===== config.mk =====
export PLATFORM = ihp-sg13g2
export DESIGN_NAME = rob_alloc_ctrl
export DESIGN_NICKNAME = d
export VERILOG_FILES = /design/src/rtl/rob_pkg.sv /design/src/rtl/alloc_prefix4.sv /design/src/rtl/rob_alloc_ctrl.sv
export SDC_FILE = /design/constraint.sdc
export NUM_CORES = 1
export LEC_CHECK = 0
export BUFFER_PORTS_ARGS = -buffer_cell sg13g2_buf_2
export CORE_MARGIN = 18
export CORE_UTILIZATION = 40
export DETAILED_ROUTE_END_ITERATION = 16
export GPL_ROUTABILITY_DRIVEN = 0
export PLACE_DENSITY_LB_ADDON = 0.15
export REMOVE_ABC_BUFFERS = 1
export SLEW_MARGIN = 40
export SYNTH_ARGS = -nofsm -noshare
export SYNTH_HDL_FRONTEND = slang
export SYNTH_SLANG_ARGS = --single-unit

===== constraint.sdc =====
create_clock -name clk -period 1.8 [get_ports clk]
set_clock_uncertainty 0.15 [all_clocks]
set_input_delay 0.18 -clock clk [delete_from_list [all_inputs] [get_ports clk]]
set_output_delay 0.18 -clock clk [all_outputs]
set_load 0.02 [all_outputs]

===== src/rtl/rob_pkg.sv =====
// Shared ROB sizing, pointer/count types and allocation FSM states for the
// allocator, ROB array and retire unit.
package rob_pkg;
  localparam int ROB_DEPTH = 32;
  localparam int PTR_W     = $clog2(ROB_DEPTH);
  localparam int GROUP_W   = 4;

  typedef logic [PTR_W-1:0] rob_ptr_t;
  typedef logic [PTR_W:0]   rob_cnt_t;

  typedef enum logic [1:0] {RUN, SQUASH, HOLD} alloc_state_e;
endpackage


===== src/rtl/alloc_prefix4.sv =====
// Group-mask compaction helper: slot k gets the count of valid slots older than
// it; total_o is the group size n. Purely combinational.
module alloc_prefix4
  import rob_pkg::*;
(
  input  logic [GROUP_W-1:0]      mask_i,
  output logic [GROUP_W-1:0][2:0] pre_o,
  output logic [2:0]              total_o
);
  always_comb begin
    pre_o = '0;
    for (int k = 1; k < GROUP_W; k++)
      pre_o[k] = pre_o[k-1] + {2'b00, mask_i[k-1]};
    total_o = pre_o[GROUP_W-1] + {2'b00, mask_i[GROUP_W-1]};
  end
endmodule


===== src/rtl/rob_alloc_ctrl.sv =====
// 4-wide ROB allocation controller: all-or-nothing group acceptance, compacted
// index hand-out, head/tail/occupancy under retire and squash.
// Optional stall-cycle counter built only when ROB_ALLOC_STATS_EN is defined.
module rob_alloc_ctrl
  import rob_pkg::*;
#(
  parameter int HOLD_CYC = 2
) (
  input  logic                     clk,
  input  logic                     rst_n,
  input  logic                     grp_valid,
  input  logic [GROUP_W-1:0]       inst_val_in,
  output logic                     grp_ready,
  output logic [GROUP_W-1:0]       alloc_en,
  output logic [GROUP_W*PTR_W-1:0] alloc_idx,
  input  logic [2:0]               retire_cnt,
  input  logic                     flush,
  input  logic [PTR_W-1:0]         flush_ptr,
  output logic [PTR_W-1:0]         head_ptr,
  output logic [PTR_W-1:0]         tail_ptr,
  output logic [PTR_W:0]           occ_cnt,
  output logic                     rob_full,
  output logic                     rob_empty,
  output logic [15:0]              stall_cyc
);
  logic [GROUP_W-1:0][2:0] pre;
  logic [2:0]   n, eff_ret;
  rob_ptr_t     head_q, head_d, tail_q, tail_d, kill;
  rob_cnt_t     occ_q, occ_d, free, n_acc;
  alloc_state_e state_q, state_d;
  logic [3:0]   hold_q, hold_d;
  logic         hs;

  alloc_prefix4 u_prefix (.mask_i(inst_val_in), .pre_o(pre), .total_o(n));

  assign free      = rob_cnt_t'(ROB_DEPTH) - occ_q;
  assign grp_ready = rst_n & (state_q == RUN) & ~flush & (free >= rob_cnt_t'(n));
  assign hs        = grp_valid & grp_ready;
  assign n_acc     = hs ? rob_cnt_t'(n) : '0;
  assign alloc_en  = hs ? inst_val_in : '0;

  for (genvar k = 0; k < GROUP_W; k++) begin : g_idx
    assign alloc_idx[k*PTR_W +: PTR_W] = tail_q + rob_ptr_t'(pre[k]);
  end

  // Occupancy, not pointer equality, disambiguates full from empty.
  assign eff_ret = (rob_cnt_t'(retire_cnt) > occ_q) ? occ_q[2:0] : retire_cnt;
  assign kill    = tail_q - flush_ptr - rob_ptr_t'(1);

  always_comb begin
    head_d = head_q + rob_ptr_t'(eff_ret);
    tail_d = tail_q + rob_ptr_t'(n_acc);
    occ_d  = occ_q + n_acc - rob_cnt_t'(eff_ret);
    if (flush) begin
      tail_d = flush_ptr + rob_ptr_t'(1);
      occ_d  = occ_q - rob_cnt_t'(kill) - rob_cnt_t'(eff_ret);
    end
  end

  always_comb begin
    state_d = state_q;
    hold_d  = hold_q;
    case (state_q)
      RUN:    ;
      SQUASH: begin
        state_d = HOLD;
        hold_d  = 4'(HOLD_CYC - 1);
      end
      HOLD: begin
        if (hold_q == '0) state_d = RUN;
        else              hold_d  = hold_q - 4'd1;
      end
      default: state_d = RUN;
    endcase
    // A squash from any state restarts the blocking window.
    if (flush) begin
      state_d = SQUASH;
      hold_d  = '0;
    end
  end

  always_ff @(posedge clk) begin
    if (!rst_n) begin
      head_q  <= '0;
      tail_q  <= '0;
      occ_q   <= '0;
      state_q <= RUN;
      hold_q  <= '0;
    end else begin
      head_q  <= head_d;
      tail_q  <= tail_d;
      occ_q   <= occ_d;
      state_q <= state_d;
      hold_q  <= hold_d;
    end
  end

  assign head_ptr  = head_q;
  assign tail_ptr  = tail_q;
  assign occ_cnt   = occ_q;
  assign rob_full  = (occ_q == rob_cnt_t'(ROB_DEPTH));
  assign rob_empty = (occ_q == '0);

`ifdef ROB_ALLOC_STATS_EN
  logic [15:0] stall_q;
  always_ff @(posedge clk) begin
    if (!rst_n)                                        stall_q <= '0;
    else if (grp_valid && !grp_ready && stall_q != 16'hFFFF) stall_q <= stall_q + 16'd1;
  end
  assign stall_cyc = stall_q;
`else
  assign stall_cyc = 16'h0000;
`endif

  // A squash point must name a live entry.
  a_flush_legal: assert property (@(posedge clk) disable iff (!rst_n)
    flush |-> (rob_cnt_t'(rob_ptr_t'(flush_ptr - head_q)) < occ_q));
endmodule


# After elaboration in Yosys (flattened, before gate mapping)
# Cells that the tools add are included.
dict set report word_totals {
  rom_bits 0
  latch_bits 0
  input_bits 16
  regBits 22
  memories 0
  word_cells 57
  out_inout_bits 59
  ramBits 0
}
dict set report op_classes {
  eq_ne 7
  n_mul 0
  div 0
  add_sub_neg 17
  shift 0
  n_lt_le_gt_ge 2
  n_reduce_logical 8
  n_bitwise 7
  muxes 10
}
# cell n
set op_table {}
lappend op_table {{$add A5 B3 Y5} 4}
lappend op_table {{$sub A6 B3 Y6} 2}
lappend op_table {{$mux W4} 2}
lappend op_table {{$pmux W4 S2} 1}
lappend op_table {{$add A3 B1 Y3} 2}
lappend op_table {{$add A6 B3 Y6} 1}
lappend op_table {{$eq A6 B6 Y1 const B} 1}
lappend op_table {{$ge A6 B3 Y1} 1}
lappend op_table {{$gt A3 B6 Y1} 1}
lappend op_table {{$logic_not A6 Y1} 1}
lappend op_table {{$mux W3} 2}
lappend op_table {{$mux W6} 1}
lappend op_table {{$ne A2 B2 Y1 const B} 3}
lappend op_table {{$pmux W2 S3} 1}
lappend op_table {{$reduce_and A2 Y1} 3}
lappend op_table {{$sub A6 B5 Y6} 1}
lappend op_table {{$sub A6 B6 Y6 const A} 1}
lappend op_table {{$add A5 B1 Y5} 1}
lappend op_table {{$add A5 B1 Y5 const B} 1}
lappend op_table {{$mux W5} 1}
lappend op_table {{$sub A5 B1 Y5 const B} 1}
lappend op_table {{$sub A5 B5 Y5} 1}
lappend op_table {{$and A1 B1 Y1} 4}
lappend op_table {{$logic_not A4 Y1} 1}
lappend op_table {{other kinds (11)} 13}

# Logic depth before layout (Yosys ltp)
# Gate-level depths: netlist of the first run.
dict set report depth {
  depth_word 10
  depth_mapped 13
  depth_no_buf 10
}

# By module
# From an unflattened synthesis of the first run, not the netlist that was laid out.
dict set report hier_totals {
  hier_cells 470
  area_unflattened_um2 5607.9
}
# module area_per_inst_um2 n_inst seq_area_each_um2 cells_each
set modules_own_cells {}
lappend modules_own_cells {rob_alloc_ctrl 5404.7 1 1077.8 448}
lappend modules_own_cells {alloc_prefix4 203.2 1 0.0 22}

# Least setup slack after synthesis of the first run
# OpenSTA, ideal clock, no wires.
dict set report synth_timing {
  kind {flip-flop to flip-flop}
  start {reg occ_q[0] (netlist: occ_cnt[0])}
  end {reg occ_q[4] (netlist: occ_cnt[4])}
  t_arrival_ns 1.924
  t_required_ns 1.529
  stages_incl_launch_ff 13
  path_buffers 2
  path_slack_ns -0.395
  synth_period_minus_slack_ns 2.195
  setup_ns 0.121
  cell_sequence {dfrbpq_1 buf_8 or2_1 nor4_2 o21ai_1 a221oi_1 buf_4 o21ai_1 a221oi_1 a21oi_2 or4_1 and4_1 or3_1}
}
dict set report synth_via {
  elab_chain_cells 8
  elab_cells_between_ends 12
  classes_between {add/sub: 5; order compare: 2; mux: 3; bitwise: 2}
}
# element line
set synth_rtl {}
lappend synth_rtl {{from (decl)} rob_alloc_ctrl.sv:29} ;# rob_cnt_t occ_q, occ_d, free, n_acc;
lappend synth_rtl {{from (signal assigned)} rob_alloc_ctrl.sv:86} ;# occ_q <= '0;
lappend synth_rtl {{from (signal assigned)} rob_alloc_ctrl.sv:92} ;# occ_q <= occ_d;
lappend synth_rtl {{$sub A6 B6 Y6} rob_alloc_ctrl.sv:36} ;# assign free = rob_cnt_t'(ROB_DEPTH) - occ_q;
lappend synth_rtl {{$ge A6 B3 Y1} rob_alloc_ctrl.sv:37} ;# assign grp_ready = rst_n & (state_q == RUN) & ~flush & (free >= rob_cnt_t'(n));
lappend synth_rtl {{$and A1 B1 Y1} rob_alloc_ctrl.sv:37}
lappend synth_rtl {{$and A1 B1 Y1} rob_alloc_ctrl.sv:38} ;# assign hs = grp_valid & grp_ready;
lappend synth_rtl {{$mux W3} rob_alloc_ctrl.sv:39} ;# assign n_acc = hs ? rob_cnt_t'(n) : '0;
lappend synth_rtl {{$add A6 B3 Y6} rob_alloc_ctrl.sv:53} ;# occ_d = occ_q + n_acc - rob_cnt_t'(eff_ret);
lappend synth_rtl {{$sub A6 B3 Y6} rob_alloc_ctrl.sv:53}
lappend synth_rtl {{$mux W6 *} rob_alloc_ctrl.sv:54} ;# if (flush) begin
# Mark *: on every way between the ends. The rest lies on a longest branch, timed or not.
# A chain may end at the register's enable or synchronous reset.

# Worst setup path in the final report of the first run
dict set report layout_timing {
  start {reg occ_q[4] (netlist: occ_cnt[4])}
  end {out rob_full}
}
dict set report layout_via {
  elab_chain_cells 1
}
# element line
set layout_rtl {}
lappend layout_rtl {{$eq A6 B6 Y1} rob_alloc_ctrl.sv:101} ;# assign rob_full = (occ_q == rob_cnt_t'(ROB_DEPTH));
lappend layout_rtl {{to (decl)} rob_alloc_ctrl.sv:22} ;# output logic rob_full,
# No other way between the ends.

==> out/metrics.yaml, run 1 <==
start_kind: "flip-flop"
crit_fanout: 4
fanout_violations: 0
antenna_cells: 0
numCtsBuffers: 5
portBuffers: 58
clk_latency_ns: 0.19
io_pins: 75
synth_compound_area_share_pct: 18.5
drv_slew: 0
dpl_cell_area_mm2: 0.00697
ant_nets: 0
whs_path_depth: 3
hold_violations: 0
dieArea_mm2: 0.0234
core_area_mm2: 0.0132
ff2ff_path_depth: 11
drive_gt1_share_pct: 16.7
slew-limit-headroom_pct: 89.5
rsz0062_at_grt: "yes"
gr-total-overflow: 0
cts-hold-fix-buffers: 0
routed-wl-metal3_um: 6070
layout.nets: 746
synth_comb_area_leader: "simple AND/OR/NAND/NOR gates"
synth_xor_area_share_pct: 15.2
wl_metal2_um: 7740
setup_viol: 12
final_area_mm2: 0.00767
cts.sinks: 22
critPathArrivalTime_ns: 1.76
ys_ff_latch: 22
yosysSeqAreaShare_pct: 19.7
synth_top_area_share_pct: 19.7
tritoncts: "built"
wl_metal4_um: 827
wl_per_cell_um: 20.1
layout.cells.non_filler: 730
yosys.area.top_type: "dfrbpq_1"
grt_usage_pct: 8.13
required_ns: 1.47
ys.flop_type: "dfrbpq_1"
critical-path-max-stage-delay_ns: 0.20
nWellTaps: 0
area_growth_pct: 40.6
placed_cells: 669
hold_path_class: "in -> reg"
yosysMostFrequentCell: "buf_1"
placementRows: 30
grt_max_degree: 9
vdd_ir_drop_max_mv: 10.1
antenna_found_initial: 0
synth_mux_area_share_pct: 1.99
syn-cell-area_mm2: 0.00546
critical_path_class: "reg -> out"
power.density_mw_per_mm2: 462
crit_slowest_cell: "dfrbpq_2"
drc: 0
grt_pass1_vias: 3721
maxCapViolCount: 0
yosysWarningCount: 1
synthTopCellsByArea: "dfrbpq_1 (20%), xnor2_1 (11%), o21ai_1 (6.5%)"
vias: 3853
cts-root-buf: "buf_4"
wirelength_um: 14700
crit_top_cell: "buf_1"
path_cells: "or2_1 -> nor4_2 -> buf_1 -> buf_1 -> buf_1 -> buf_1 -> buf_1 -> buf_1 -> buf_1 -> buf_1 -> buf_1 -> buf_1 -> buf_1 -> buf_1 -> buf_1 -> buf_2 -> buf_8"
syn_inst: 468
fmax_mhz: 478
syn_avg_cell_area_um2: 11.7
initial_core_util_pct: 41.4
period_minus_slack_ns: 2.09
layout_setup_ws_ns: -0.290
crit_path_end_kind: "output pin"
avgViaCountPerCell: 5.28
synth_top_cells_by_count: "buf_1 (44), nand2_1 (43), xnor2_1 (42), o21ai_1 (39), nor2_1 (38)"
tightestPinTransition_ns: 0.263
fill_cells: 807
violations: "setup timing"
run_status: "finished with violations"
clk_pin_slew_ns: 0.05
dr.pass1.iters: 4
clk_path_buf_depth: 2
synth_cell_types: 35
fp.dieH_um: 153
grt_pass1_wl_um: 22500
p_leak_nw: 374
fp.dieW_um: 153
htreeDepth: 2
fin_crit_sh_pct: 116
drtIter0Drc: 227
synth_simple_gate_area_share_pct: 33.2
dp_hpwl_um: 11700
==> logic make-up after synthesis <==
logic type	count (synthesis)
simple gates	203
compound gates	98
buf+inv	80
mux	6
xor+xnor	57
flops	22
other cells	2
==> what timing repair did <==
item,in CTS,in global routing
resized for setup,30,21
endpoints found under the setup margin,17,25
cloned,0,0
setup buffers,22,35
pin swaps,29,23
==> state kept, by name, summed over array words and instances (netlist names) <==
register,flops
head_ptr,5
tail_ptr,5
state_q,2
hold_q,4
occ_cnt,6
==> worst paths after layout <==
check | slack [ns] | to | startpoint
setup reg to reg | -0.24 | occ_cnt[4] | occ_cnt[4]
hold reg to reg | 0.16 | hold_q[3] | hold_q[3]
setup / recovery | -0.29 | rob_full | occ_cnt[4]
hold / removal | 0.13 | tail_ptr[4] | rst_n
==> where the power goes <==
part	internal, mW	switching, mW
clock	0.106	0.127
combinational	1.16	1.29
sequential	0.803	0.0585
==> cell type report <==
type / count / area (µm²) / share of cell area, %
clock inverter: 2 / 10.9 / 0.142
inverter: 24 / 132 / 1.73
timing repair buffer: 275 / 2220 / 29.0
sequential: 22 / 1090 / 14.2
tie: 38 / 276 / 3.59
clock buffer: 5 / 72.6 / 0.946
multi-input combinational: 364 / 3870 / 50.4
==> stage by stage <==
| step | power (mW) | hold slack (ns) | TNS, ns | utilization [%] | setup slack [ns] |
|---|---|---|---|---|---|
| 2_1_floorplan | 2.12 | 0.111 | -4.54 | - | -0.634 |
| 3_3_place_gp | 2.92 | 0.145 | -1.46 | 52.9 | -0.237 |
| 3_5_place_dp | 2.95 | 0.151 | -1.67 | 52.9 | -0.281 |
| 4_1_cts | 3.34 | 0.124 | -0.909 | 55.8 | -0.187 |
| 5_1_grt | 3.83 | 0.131 | -4.14 | 58.3 | -0.435 |
| 6_report | 3.54 | 0.131 | -1.78 | 58.3 | -0.290 |
==> metal layers <==
| layer | track usage, % | share of wire [%] |
|---|---|---|
| Metal5 | 0 | 0.12 |
| Metal4 | 0.293 | 5.6 |
| Metal3 | 12.4 | 41 |
| Metal2 | 20.9 | 53 |
==> worst max-delay path, delay by kind of cell (launching register included) <==
family,cells,cell delay [ns]
flops,1,0.20
simple gates,2,0.29
buf+inv,15,1.05
==> layout by cell type (no fill, tap or decap), drive strengths merged, types with 17 or more instances in the layout <==
cell    Yosys  layout
a21oi      25      25
and2       19      19
buf        56     280
dfrbpq     22      22
inv        24      26
nand2      43      43
nand2b     21      21
nor2       38      38
nor2b      17      17
o21ai      39      39
tiehi       1      22
xnor2      42      42
Power figures use the tool's default switching activity.
==> run 2, diff against run 1 <==
Clock period 1.8 ns to 1.69 ns, I/O delays scaled along.
==> run 2 against run 1 <==
  * Worst hold slack lost 0.021 ns
  * Clock power grew 6%
  * The run still ends with setup timing unresolved
  * Global-route usage grew 0.31 points
==> out/metrics.yaml, run 2 (same netlist as run 1, synthesis figures left out) <==
hold_path_class: "in -> reg"
cts-root-buf: "buf_4"
placed_cells: 668
regArea_mm2: 0.00109
clk_path_buf_depth: 2
largest_register_ffs: 6
cts-hold-fix-buffers: 0
dieArea_mm2: 0.0234
ant_nets: 0
grt_pass1_wl_um: 23300
fill_cells: 793
run_status: "finished with violations"
setup-tns-final_ns: -3.25
drv_slew: 0
fp.dieH_um: 153
layout.cells.non_filler: 722
io_pins: 75
clk_pin_slew_ns: 0.05
drc: 0
wl_per_cell_um: 20.2
fmax_mhz: 479
p_leak_nw: 379
vdd_ir_drop_max_mv: 10.7
grt_usage_pct: 8.43
layout.nets: 738
drive_gt1_share_pct: 18.8
initial_core_util_pct: 41.4
period_minus_slack_ns: 2.09
setup_viol: 18
layout_setup_ws_ns: -0.396
p_total_mw: 3.79
nWellTaps: 0
placementRows: 30
final_core_util_pct: 58.2
slew-limit-headroom_pct: 90.4
dr.pass1.iters: 4
vias: 3786
portBuffers: 58
required_ns: 1.61
power.density_mw_per_mm2: 495
fanout_violations: 0
cts.sinks: 22
final_area_mm2: 0.00767
wirelength_um: 14600
critPathArrivalTime_ns: 2.01
area_growth_pct: 40.4
clk_latency_ns: 0.19
whs_ns: 0.109
gr-total-overflow: 0
core_area_mm2: 0.0132
maxCapViolCount: 0
drtIter0Drc: 204
htreeDepth: 2
grt_max_degree: 9
numCtsBuffers: 5
layout_common_cells: "buf_1 (177), buf_2 (82), xnor2_1 (42)"
critical_path_class: "reg -> reg"
avgViaCountPerCell: 5.24
tightestPinTransition_ns: 0.242
antenna_cells: 0
grt_pass1_vias: 3793
violations: "setup timing"
fin_crit_sh_pct: 123
tritoncts: "built"
layout_commonest_cell: "buf_1"
start_kind: "flip-flop"
hold_violations: 0
crit_path_end_kind: "flip-flop"
fp.dieW_um: 153
dpl_cell_area_mm2: 0.00698
multiInputGateArea_mm2: 0.00390
antenna_found_initial: 0
pre_cts_ws_ns: -0.415
dp_hpwl_um: 11600
rsz0062_at_grt: "yes"
crit_fanout: 6
[run 2: cell types whose count changed in the layout (fill, tap and decap cells not counted), moves of 2 or more]
| cell | delta |
|---|---|
| nand2_2 | +6 |
| nand2b_1 | -2 |
| a21oi_2 | +2 |
| nor4_2 | -2 |
| buf_2 | +4 |
| nand2_1 | -6 |
| nand2b_2 | +2 |
| buf_1 | -13 |
| a21oi_1 | -2 |
| nor4_1 | +2 |
[run 2: power by group]
part	internal, mW	total, mW	switching (mW)
clock	0.113	0.247	0.133
sequential	0.856	0.926	0.0696
combinational	1.25	2.62	1.37
total	2.22	3.79	1.58
[run 2: per-layer routing]
metal,up-vias,track usage (%),wire (µm)
Metal1,2041,-,-
Metal2,1643,22.0,7930
Metal3,102,12.7,6020
Metal4,0,0.215,631
Metal5,-,0,0
[run 2: worst max-delay path, cell delays in order (launching register included)]
cell and delay (ns):
dfrbpq_2 0.23, or2_1 0.14, nor4_2 0.14, o21ai_1 0.12, a221oi_1 0.20, buf_2 0.15, o21ai_1 0.09, a221oi_1 0.21
a21oi_2 0.09, buf_1 0.09, nor4_2 0.12, or4_1 0.14, nand4_1 0.09
[run 2: repair_timing]
item | in CTS | in global routing
pin swaps | 41 | 33
setup endpoints to repair | 24 | 24
setup buffers | 75 | 30
resized for setup | 35 | 29
[run 2: final cells by class]
| class | count | area share, % |
|---|---|---|
| Multi-Input combinational cell | 364 | 50.8 |
| Tie cell | 38 | 3.60 |
| Sequential cell | 22 | 14.2 |
| Clock buffer | 5 | 0.947 |
| Inverter | 24 | 1.75 |
| Timing Repair Buffer | 267 | 28.6 |
| Clock inverter | 2 | 0.142 |
[run 2: path summary, 6_finish.rpt]
check              startpoint           to  slack [ns]  cells after the start
setup / recovery   occ_cnt[1]   occ_cnt[5]       -0.40                     12
hold / removal          rst_n  tail_ptr[3]        0.11                      3
setup reg to reg   occ_cnt[1]   occ_cnt[5]       -0.40                     12
hold reg to reg   head_ptr[4]  head_ptr[4]        0.16                      2
==> run 3, diff against run 2 <==
Settings changed: GPL_TIMING_DRIVEN from default to 0, REMOVE_ABC_BUFFERS 1 to default.
==> run 3 against run 2 <==
  * The run still ends with setup timing unresolved
  * Cell count decreased by 9.7%
  * Non-clock buffer count decreased by 70
  * Die area unchanged
  * Sequential share of layout area increased by 0.57 points
  * Maximum frequency decreased by 2.7%
  * Wire length decreased by 3.4%
  * Register-to-register slack got worse by 0.06 ns
==> out/metrics.yaml, run 3 (same netlist as run 1, synthesis figures left out) <==
hold_violations: 0
fp.dieH_um: 153
layout_commonest_cell: "buf_1"
numCtsBuffers: 5
crit_slowest_cell: "dfrbpq_2"
vdd_ir_drop_max_mv: 12.5
period_minus_slack_ns: 2.14
antenna_cells: 0
slew-limit-headroom_pct: 87.7
dp_hpwl_um: 10500
critPathArrivalTime_ns: 2.07
portBuffers: 50
cts-root-buf: "buf_4"
ant_nets: 0
drc: 0
initial_core_util_pct: 41.4
fmax_mhz: 466
critical-path-max-stage-delay_ns: 0.21
fp.dieW_um: 153
grt_pass1_vias: 3698
drtIter0Drc: 251
run_status: "finished with violations"
dr.pass1.iters: 4
io_pins: 75
core_area_mm2: 0.0132
crit_family: "compound AO/OA/AOI/OAI gates"
tritoncts: "built"
crit_path_end_kind: "flip-flop"
grt_usage_pct: 8.34
layout_setup_ws_ns: -0.454
start_kind: "flip-flop"
power.density_mw_per_mm2: 505
wirelength_um: 14100
antenna_found_initial: 0
p_leak_nw: 395
clk_pin_slew_ns: 0.06
placementRows: 30
grt_pass1_wl_um: 23200
clk_path_buf_depth: 2
final_area_mm2: 0.00740
rsz0062_at_grt: "yes"
worstSetupPathDepth: 15
setup_viol: 18
final_core_util_pct: 56.1
crit_top_cell: "o21ai_1"
pre_cts_ws_ns: -0.848
hold_path_class: "in -> reg"
fanout_violations: 0
fin_crit_sh_pct: 127
layout_common_cells: "buf_1 (112), buf_2 (70), xnor2_1 (42)"
clk_latency_ns: 0.20
drv_slew: 0
grt_max_degree: 9
wl_metal2_um: 7330
whs_path_depth: 2
nWellTaps: 0
avgViaCountPerCell: 5.56
htreeDepth: 2
vias: 3628
layout.nets: 668
gr-total-overflow: 0
cts.sinks: 22
cts-hold-fix-buffers: 0
area_growth_pct: 35.5
drive_gt1_share_pct: 21.5
maxCapViolCount: 0
dieArea_mm2: 0.0234
critical_path_class: "reg -> reg"
wl_metal4_um: 609
required_ns: 1.61
wl_per_cell_um: 21.6
p_total_mw: 3.73
dpl_cell_area_mm2: 0.00631
tightestPinTransition_ns: 0.308
ff2ff_path_depth: 15
path_cells: "buf_8 -> buf_16 -> nand2b_1 -> a221oi_1 -> buf_1 -> o21ai_1 -> o21ai_1 -> buf_2 -> buf_8 -> a21oi_1 -> o21ai_1 -> nor2_1 -> a221oi_1 -> a21o_1 -> nand4_1"
crit_fanout: 7
rrSetupSlack_ns: -0.45
largest_register_ffs: 6
crit_buf_inv: 5
violations: "setup timing"
routed-wl-metal3_um: 6160
==> run 3: changes by cell type in the layout (fill, tap and decap cells not counted), sizes merged <==
cell	previous run	this run
buf	272	202
==> run 3: cell type report <==
class / count / area, µm²
buffer: 53 / 479
clock buffer: 5 / 72.6
clock inverter: 2 / 10.9
fill: 811 / 5780
inverter: 24 / 151
multi-input combinational: 364 / 3920
sequential: 22 / 1090
tie: 38 / 276
timing repair buffer: 144 / 1390
==> run 3: metrics by stage <==
step / hold WS [ns] / TNS, ns / std cells
after floorplan: 0.106 / -1.85 / 504
after global placement: 0.146 / -5.05 / 554
after detailed placement: 0.156 / -9.59 / 569
after CTS: 0.00272 / -4.06 / 650
after global routing: 0.0157 / -7.07 / 652
final: 0.00994 / -4.46 / 652
==> run 3: path summary, 6_finish.rpt <==
check / start / endpoint
worst max register to register: occ_cnt[1] / occ_cnt[5]
worst min register to register: head_ptr[4] / head_ptr[4]
worst max-delay path: occ_cnt[1] / occ_cnt[5]
worst min-delay path: rst_n / head_ptr[1]
==> run 3: per-layer routing <==
metal   global-route usage [%]  vias up  share of wire, %
Metal1                       -     1898                 -
Metal2                    21.1     1610                52
Metal5                       0        -                 0
Metal4                  0.0586        0               4.3
Metal3                    13.2      120                44
==> run 3: repair_timing <==
| item | CTS | global route |
|---|---|---|
| setup buffers | 75 | 22 |
| resized for setup | 55 | 34 |
| pin swaps | 47 | 37 |
| setup endpoints to repair | 27 | 28 |
| cloned | 0 | 0 |
==> run 3: where the power goes <==
part	switching [mW]	total (mW)	internal, mW
Sequential	0.0613	0.918	0.857
Clock	0.140	0.254	0.113
Combinational	1.35	2.56	1.22
